`config.mk`:
```
export PLATFORM = ihp-sg13g2
export DESIGN_NAME = uart_tx_engine
export DESIGN_NICKNAME = d
export VERILOG_FILES = /design/src/rtl/uart_pkg.sv /design/src/rtl/uart_tx_engine.sv
export SDC_FILE = /design/constraint.sdc
export NUM_CORES = 1
export LEC_CHECK = 0
export ABC_AREA = 0
export BUFFER_PORTS_ARGS = -buffer_cell sg13g2_buf_2
export CAP_MARGIN = 5
export CORE_UTILIZATION = 55
export CTS_CLUSTER_SIZE = 7
export DETAILED_ROUTE_END_ITERATION = 10
export PLACE_DENSITY = 0.78
export SLEW_MARGIN = 5
export SYNTH_ARGS = -nofsm -noshare
export SYNTH_HDL_FRONTEND = slang
export SYNTH_SLANG_ARGS = --single-unit
```
`constraint.sdc`:
```
create_clock -name clk -period 1.15 [get_ports clk]
set_input_delay 0.0575 -clock clk [delete_from_list [all_inputs] [get_ports clk]]
set_output_delay 0.0575 -clock clk [all_outputs]
set_load 0.005 [all_outputs]
```
`src/rtl/uart_pkg.sv`:
```
// uart_pkg: shared constants, state type and frame builder for the UART transmit path.
package uart_pkg;
    localparam int FRAME_BITS = 11;
    localparam int BITCNT_W = 4;
    typedef enum logic {IDLE, SEND} state_t;
    // Always 11 bits: unused parity/data slots become extra stop bits.
    function automatic logic [FRAME_BITS-1:0] uart_frame(input logic [7:0] data, input logic eight,
                                                         input logic pen, input logic ohel);
        logic [7:0] d;
        logic par, b8, b9;
        d = eight ? data : {1'b0, data[6:0]};
        par = ohel ^ (^d);
        b8 = eight ? data[7] : (pen ? par : 1'b1);
        b9 = (eight & pen) ? par : 1'b1;
        return {1'b1, b9, b8, data[6:0], 1'b0};
    endfunction
endpackage

```
`src/rtl/uart_tx_engine.sv`:
```
// uart_tx_engine: one-entry holding register feeding an 11-bit frame shifter paced by btu.
module uart_tx_engine
    import uart_pkg::*;
(
    input  logic       clk,
    input  logic       reset,
    input  logic       load,
    input  logic [7:0] din,
    input  logic       eight,
    input  logic       pen,
    input  logic       ohel,
    input  logic       btu,
    output logic       doit,
    output logic       tx,
    output logic       txrdy
);
    localparam logic [BITCNT_W-1:0] LAST = BITCNT_W'(FRAME_BITS - 1);
    state_t state, state_n;
    logic [7:0] hold, hold_n;
    logic hold_v, hold_v_n;
    logic [FRAME_BITS-1:0] sr, sr_n, frm;
    logic [BITCNT_W-1:0] bitcnt, bitcnt_n;
    assign frm = uart_frame(hold, eight, pen, ohel);
    assign tx = sr[0];
    assign txrdy = ~hold_v;
    assign doit = (state == SEND);
    always_ff @(posedge clk) begin
        if (!reset) begin
            state <= IDLE;
            hold <= '0;
            hold_v <= 1'b0;
            sr <= '1;
            bitcnt <= '0;
        end else begin
            state <= state_n;
            hold <= hold_n;
            hold_v <= hold_v_n;
            sr <= sr_n;
            bitcnt <= bitcnt_n;
        end
    end
    always_comb begin
        state_n = state;
        hold_n = hold;
        hold_v_n = hold_v;
        sr_n = sr;
        bitcnt_n = bitcnt;
        if (load && !hold_v) begin
            hold_n = din;
            hold_v_n = 1'b1;
        end
        // Load needs hold_v=0 and a transfer needs hold_v=1, so they never collide.
        if (state == IDLE) begin
            sr_n = '1;
            if (hold_v) begin
                sr_n = frm;
                hold_v_n = 1'b0;
                bitcnt_n = '0;
                state_n = SEND;
            end
        end else if (btu) begin
            if (bitcnt != LAST) begin
                sr_n = {1'b1, sr[FRAME_BITS-1:1]};
                bitcnt_n = bitcnt + 1'b1;
            end else if (hold_v) begin
                sr_n = frm;
                hold_v_n = 1'b0;
                bitcnt_n = '0;
            end else begin
                sr_n = '1;
                state_n = IDLE;
            end
        end
    end
endmodule
```
==> results of run 1 <==
==> state kept, by name, summed over array words and instances, names as in the netlist <==
name	flops
bitcnt	4
doit	1
hold	8
hold_v	1
sr	10
==> logic make-up after synthesis <==
logic type                count (synthesis)  share of synthesized area, %
other                                     1                         0.295
buffers and inverters                    14                          5.54
xor gates and xnor gates                  8                          4.73
DFF                                      24                          47.9
AOI/OAI and AO/OA                        26                          9.67
and+or+nand+nor                          84                          31.1
muxes                                     1                         0.812
==> cell usage after synthesis (all sizes together) (4+ instances only) <==
library cell / instances / share of area (%)
inv: 5 / 1.1
buf: 9 / 4.4
nand2: 24 / 7.1
nand3: 16 / 5.9
nor2b: 4 / 1.5
nor2: 6 / 1.8
dfrbpq: 24 / 48
xnor2: 7 / 4.1
nand3b: 9 / 4.7
or2: 7 / 3.1
o21ai: 12 / 4.4
nor3: 4 / 1.5
a21oi: 13 / 4.8
nand2b: 12 / 4.7
==> critical path: cells and delay by family, from the launching register on <==
| family | cells | cell delay [ns] |
|---|---|---|
| buffers and inverters | 2 | 0.24 |
| and+or+nand+nor | 4 | 0.39 |
| DFF | 1 | 0.22 |
| AOI/OAI and AO/OA | 1 | 0.10 |
==> layout make-up <==
| class | instances | area, µm² | area share [%] |
|---|---|---|---|
| tie | 24 | 174 | 6.16 |
| multi-input combinational | 119 | 1140 | 40.2 |
| inverter | 5 | 27.2 | 0.962 |
| timing repair buffer | 32 | 267 | 9.43 |
| clock buffer | 5 | 45.4 | 1.60 |
| sequential | 24 | 1180 | 41.6 |
==> per-stage QoR <==
step / setup WS, ns / cell area, µm² / TNS, ns
6_report: 0.0681 / 2830 / 0
2_1_floorplan: 0.213 / 2620 / 0
4_1_cts: 0.00312 / 2820 / 0
3_3_place_gp: 0.0532 / 2770 / 0
3_5_place_dp: -0.000995 / 2770 / -0.000995
5_1_grt: -0.00619 / 2830 / -0.0121
==> routing by layer <==
| metal | global-route usage (%) | vias to the layer above | share of wire [%] |
|---|---|---|---|
| Metal3 | 8.56 | 28 | 42 |
| Metal2 | 15.1 | 480 | 55 |
| Metal4 | 0.0939 | 2 | 3.3 |
| Metal1 | - | 624 | - |
| Metal5 | 0 | - | 0 |
==> layout by cell type (no fill, tap or decap) <==
cell      synthesis  layout
inv_1             5       5
nand4_1           1       1
buf_1             4      13
nand2_1          24      24
a22oi_1           1       1
nor2_1            6       6
o21ai_1          12      12
nor2b_1           4       4
dfrbpq_1         24      23
nor3_1            4       4
nand2b_1         11      11
tiehi             1      24
dfrbpq_2          0       1
mux2_2            1       1
nand3b_1          9       9
a21oi_1          13      13
or3_1             1       1
nand2b_2          1       1
xor2_1            1       1
or2_2             7       7
nand3_1          16      16
xnor2_1           7       7
buf_2             2      24
==> what timing repair did <==
action                     in CTS  in global routing
resized for setup               1                  1
gates cloned                    0                  0
setup buffers                   0                  1
hold buffers                    0                  0
pin swaps                       0                  1
setup endpoints to repair       7                  9
==> power by group <==
group / total, mW / switching (mW) / internal [mW]
clock: 0.248 / 0.160 / 0.0870
sequential: 1.16 / 0.0205 / 1.14
combinational: 0.195 / 0.101 / 0.0934
total: 1.60 / 0.282 / 1.32
==> how the worst min path moves through the flow <==
stage	start	end	slack (ns)	cells past startpoint
6_report	din[1]	hold[1]	0.02	3
5_1_grt	din[2]	hold[2]	0.002	3
4_1_cts	din[1]	hold[1]	0.009	3
3_5_place_dp	din[1]	hold[1]	0.23	3
3_3_place_gp	din[6]	hold[6]	0.23	3
2_1_floorplan	din[2]	hold[2]	0.16	2
==> results by group, run 1 <==
Critical path
  • Critical Path Source: bitcnt[2]
  • Worst-path fanout max: 8
  • Reg-to-reg slack, setup: 0.07 ns
  • R2R cell count: 7
  • Critical path destination: sr[7]
  • R2R Path End: sr[7]
  • Startpoint types: flop
  • Worst path cell trace: nand2b_2, o21ai_1, buf_2, buf_2, nand3b_1, nand3_1, nand3_1
  • Arrival time worst endpoint: 1.15 ns
  • Reg2reg start: bitcnt[2]
  • Critical path class: reg2reg
  • Worst path slowest cell: dfrbpq_2
  • Worst Path Required: 1.22 ns
  • Critical Path Sink Type: flop
  • Critical path's largest stage delay: 0.22 ns

Power and ir drop
  • Tot Pwr: 1.60 mW
  • PwrDens: 565 mW/mm²
  • Leak: 101 nW
  • Max IR drop VDD: 6.67 mV

Cells and area
  • Finished Layout Cells: 209
  • Final core utilization: 66.5%
  • Final #Nets: 226
  • Share of cells above drive strength 1: 16.3%
  • Fill cells: 218
  • Diode count: 0
  • Area delta synth->final: 15.1%

Routing
  • Detail Route Antenna Nets: 0
  • Wl on Metal2: 2170 µm
  • Metal4 routed WL: 129 µm
  • Metal3 WL: 1640 µm
  • Drt first-iter violations: 107
  • DRT Wirelength: 3940 µm
  • First-pass detailed-route iteration total: 4
  • Avg Vias per Cell: 5.43
  • Wire length per cell: 18.9 µm
  • Vias: 1134
  • DRC violations left: 0

GRT
  • All-Layer GR Usage: 5.71%
  • Initial antenna violation count: 0
  • Largest net degree at the start of global routing: 9
  • First-pass GRT wire length: 6650 µm
  • Vias in the first global route: 1166
  • GR Overflow Total: 0

Floorplanning
  • Die Width: 102 µm
  • Num rows: 17
  • Die Y: 102 µm
  • Number of top-level pins: 18
  • Initial Util: 57.7%
  • Die area: 0.0104 mm²
  • Core Region: 0.00426 mm²
  • Tapcells: 0

STA
  • Endpoints failing setup: 0
  • Pins over their fanout limit: 0
  • Final worst-path cycle share: 94.1%
  • Worst-Margin Slew: 0.261 ns
  • Clock skew: 0.00806 ns
  • Min Clock Period, post-route: 1.08 ns
  • Fin. Hold Viols: 0
  • Final hold slack: 0.0249 ns
  • Worst rel slew slack: 89.6%
  • Slew Limit Fails: 0
  • Max Fclk: 0.924 GHz

Placement
  • Port Buffers: 17
  • Cells after DPL: 203
  • HPWL after DPL: 3160 µm
  • Routability cong.: 0.513

Synthesis
  • Sequential fraction of the synthesis area: 47.9%
  • Gate Count Post-Synth: 158
  • Yosys warns: 1
  • Library cells used by synthesis: 24
  • Mapped Area: 0.00246 mm²
  • Synth Flop Type: dfrbpq_1
  • #FFs+latches synth: 24
  • Synthesized area per cell: 15.5 µm²

Run status
  • Status: completed

CTS
  • Clk Latency, worst-skew pair: 0.20 ns
  • Num CTS Buffers: 5
  • TritonCTS clock tree: done
  • Clock Path Buffers: 2
  • Sink Count: 24
  • H-tree levels: 2
  • Clock slew at reported path FFs: 0.07 ns
  • Clock root buffer: buf_2

Hold path
  • HP Class: in2reg

Flow run
  • Max Cap Viol: 0
(Power assumes the default switching activity.)
==> inputs of run 2 (changes only) <==
==> constraint.sdc (replaced) <==
create_clock -name clk -period 1.2 [get_ports clk]
set_input_delay 0.06 -clock clk [delete_from_list [all_inputs] [get_ports clk]]
set_output_delay 0.06 -clock clk [all_outputs]
set_load 0.005 [all_outputs]
==> run 2 against run 1 <==
Against the previous run: worst setup slack better by 0.039 ns; sequential power is 4% lower; maximum frequency is 0.99% lower; routed wire length is 1.1% lower; sequential cell count stayed put; first-iteration DRC count is 43% lower; total power is 4.1% lower; die area stayed put; register-to-register slack better by 0.04 ns; core utilization hardly changed; critical path depth stayed put; cell area hardly changed; largest power group unchanged.
==> results by group, run 2 (synthesis results as in run 1) <==
Cells and area
  • Fill cells: 218
  • Largest register by flop count: sr
  • Final core utilization: 66.4%
  • Largest register FFs: 10
  • Share of cells above drive strength 1: 15.8%
  • Biggest regs: sr x10, hold x8, bitcnt x4
  • Diode count: 0
  • Most frequent cells in the layout: nand2_1, dfrbpq_1, tiehi, buf_2, nand3_1
  • Finished Layout Cells: 209
  • Final #Nets: 226
  • Area delta synth->final: 15.1%

Placement
  • HPWL after DPL: 3080 µm
  • Routability cong.: 0.517
  • Port Buffers: 17
  • Cells after DPL: 201

STA
  • Clock skew: 0.00890 ns
  • Pins over their fanout limit: 0
  • Max Fclk: 0.915 GHz
  • Worst rel slew slack: 90.3%
  • Final worst-path cycle share: 91.1%
  • Worst-Margin Slew: 0.243 ns
  • Final hold slack: 0.0253 ns
  • Total negative slack: 0 ns
  • Min Clock Period, post-route: 1.09 ns
  • Endpoints failing setup: 0
  • RSZ-0062 raised after global routing: no
  • Fin. Hold Viols: 0
  • Slew Limit Fails: 0

Power and ir drop
  • Tot Pwr: 1.53 mW
  • Switch share: 17.7%
  • Max IR drop VDD: 4.88 mV
  • Sw power: 0.272 mW
  • Int Pwr: 1.26 mW
  • Clock share of power: 15.5%
  • Leak: 102 nW
  • PwrDens: 542 mW/mm²
  • Logic pwr share: 12.3%
  • Flop pwr share: 72.2%

Routing
  • DRC violations left: 0
  • Detail Route Antenna Nets: 0
  • Wire length per cell: 18.6 µm
  • DRT Wirelength: 3900 µm
  • Avg Vias per Cell: 5.47
  • Drt first-iter violations: 61
  • Vias: 1143
  • First-pass detailed-route iteration total: 4

CTS
  • Num CTS Buffers: 5
  • Clock slew at reported path FFs: 0.07 ns
  • Sink Count: 24
  • H-tree levels: 2
  • Clock Path Buffers: 2
  • Clk Latency, worst-skew pair: 0.20 ns
  • TritonCTS clock tree: done
  • PostCTS Resize Cnt: 0
  • Clock root buffer: buf_2

Critical path
  • Arrival time worst endpoint: 1.16 ns
  • Worst-path fanout max: 8
  • Critical Path Sink Type: flop
  • Critical path class: reg2reg
  • Worst Path Required: 1.27 ns
  • Startpoint types: flop

GRT
  • Initial antenna violation count: 0
  • Largest net degree at the start of global routing: 9
  • GR Overflow Total: 0
  • Vias in the first global route: 1198
  • All-Layer GR Usage: 5.70%
  • First-pass GRT wire length: 6700 µm

Floorplanning
  • Num rows: 17
  • Die area: 0.0104 mm²
  • Core Region: 0.00426 mm²
  • Die Width: 102 µm
  • Initial Util: 57.7%
  • Die Y: 102 µm
  • Number of top-level pins: 18
  • Tapcells: 0

Run status
  • Status: completed

Flow run
  • Max Cap Viol: 0

Hold path
  • HP Class: in2reg
==> run 2: worst paths after layout <==
| kind | startpoint | to | slack (ns) | cells past startpoint |
|---|---|---|---|---|
| setup / recovery | bitcnt[2] | sr[3] | 0.11 | 7 |
| hold / removal | din[4] | hold[4] | 0.03 | 3 |
| hold reg to reg | sr[6] | sr[6] | 0.32 | 2 |
| setup reg to reg | bitcnt[2] | sr[3] | 0.11 | 7 |
==> run 2: routing by layer <==
metal   vias to the layer above  GRT usage [%]  wire length [µm]
Metal5                        -              0                 0
Metal1                      625              -                 -
Metal3                       18           8.74              1660
Metal2                      500           14.9              2150
Metal4                        0              0                90
==> run 2: layout make-up <==
| type | count | area, µm² | area share, % |
|---|---|---|---|
| Inverter | 5 | 27.2 | 0.963 |
| Tie cell | 24 | 174 | 6.16 |
| Clock buffer | 5 | 45.4 | 1.60 |
| Multi-Input combinational cell | 119 | 1140 | 40.2 |
| Timing Repair Buffer | 32 | 267 | 9.44 |
| Sequential cell | 24 | 1180 | 41.6 |
==> run 2: power by group through the flow <==
stage / Sequential, mW / Clock [mW] / Combinational, mW
after floorplan: 1.12 / 0 / 0.144
after global placement: 1.13 / 0 / 0.177
after detailed placement: 1.13 / 0 / 0.183
after CTS: 1.11 / 0.250 / 0.187
after global routing: 1.11 / 0.280 / 0.211
final: 1.11 / 0.238 / 0.188
==> run 2: repair_timing <==
action | in CTS | in global routing
setup endpoints to repair | 4 | 0
setup buffers | 3 | 0
hold buffers | 0 | 0
==> run 2: through the flow <==
stage          cell area (µm²)  setup WS [ns]
2_1_floorplan             2620          0.263
3_3_place_gp              2760         0.0946
3_5_place_dp              2760        0.00656
4_1_cts                   2830          0.120
5_1_grt                   2830         0.0176
6_report                  2830          0.107
==> run 2: critical path, stage by stage (launching register included) <==
cell and delay [ns]:
dfrbpq_1 0.22, nand2b_2 0.15, o21ai_1 0.10, buf_2 0.11, buf_2 0.13, nand3b_1 0.11
nand3_1 0.07, nand3_1 0.08
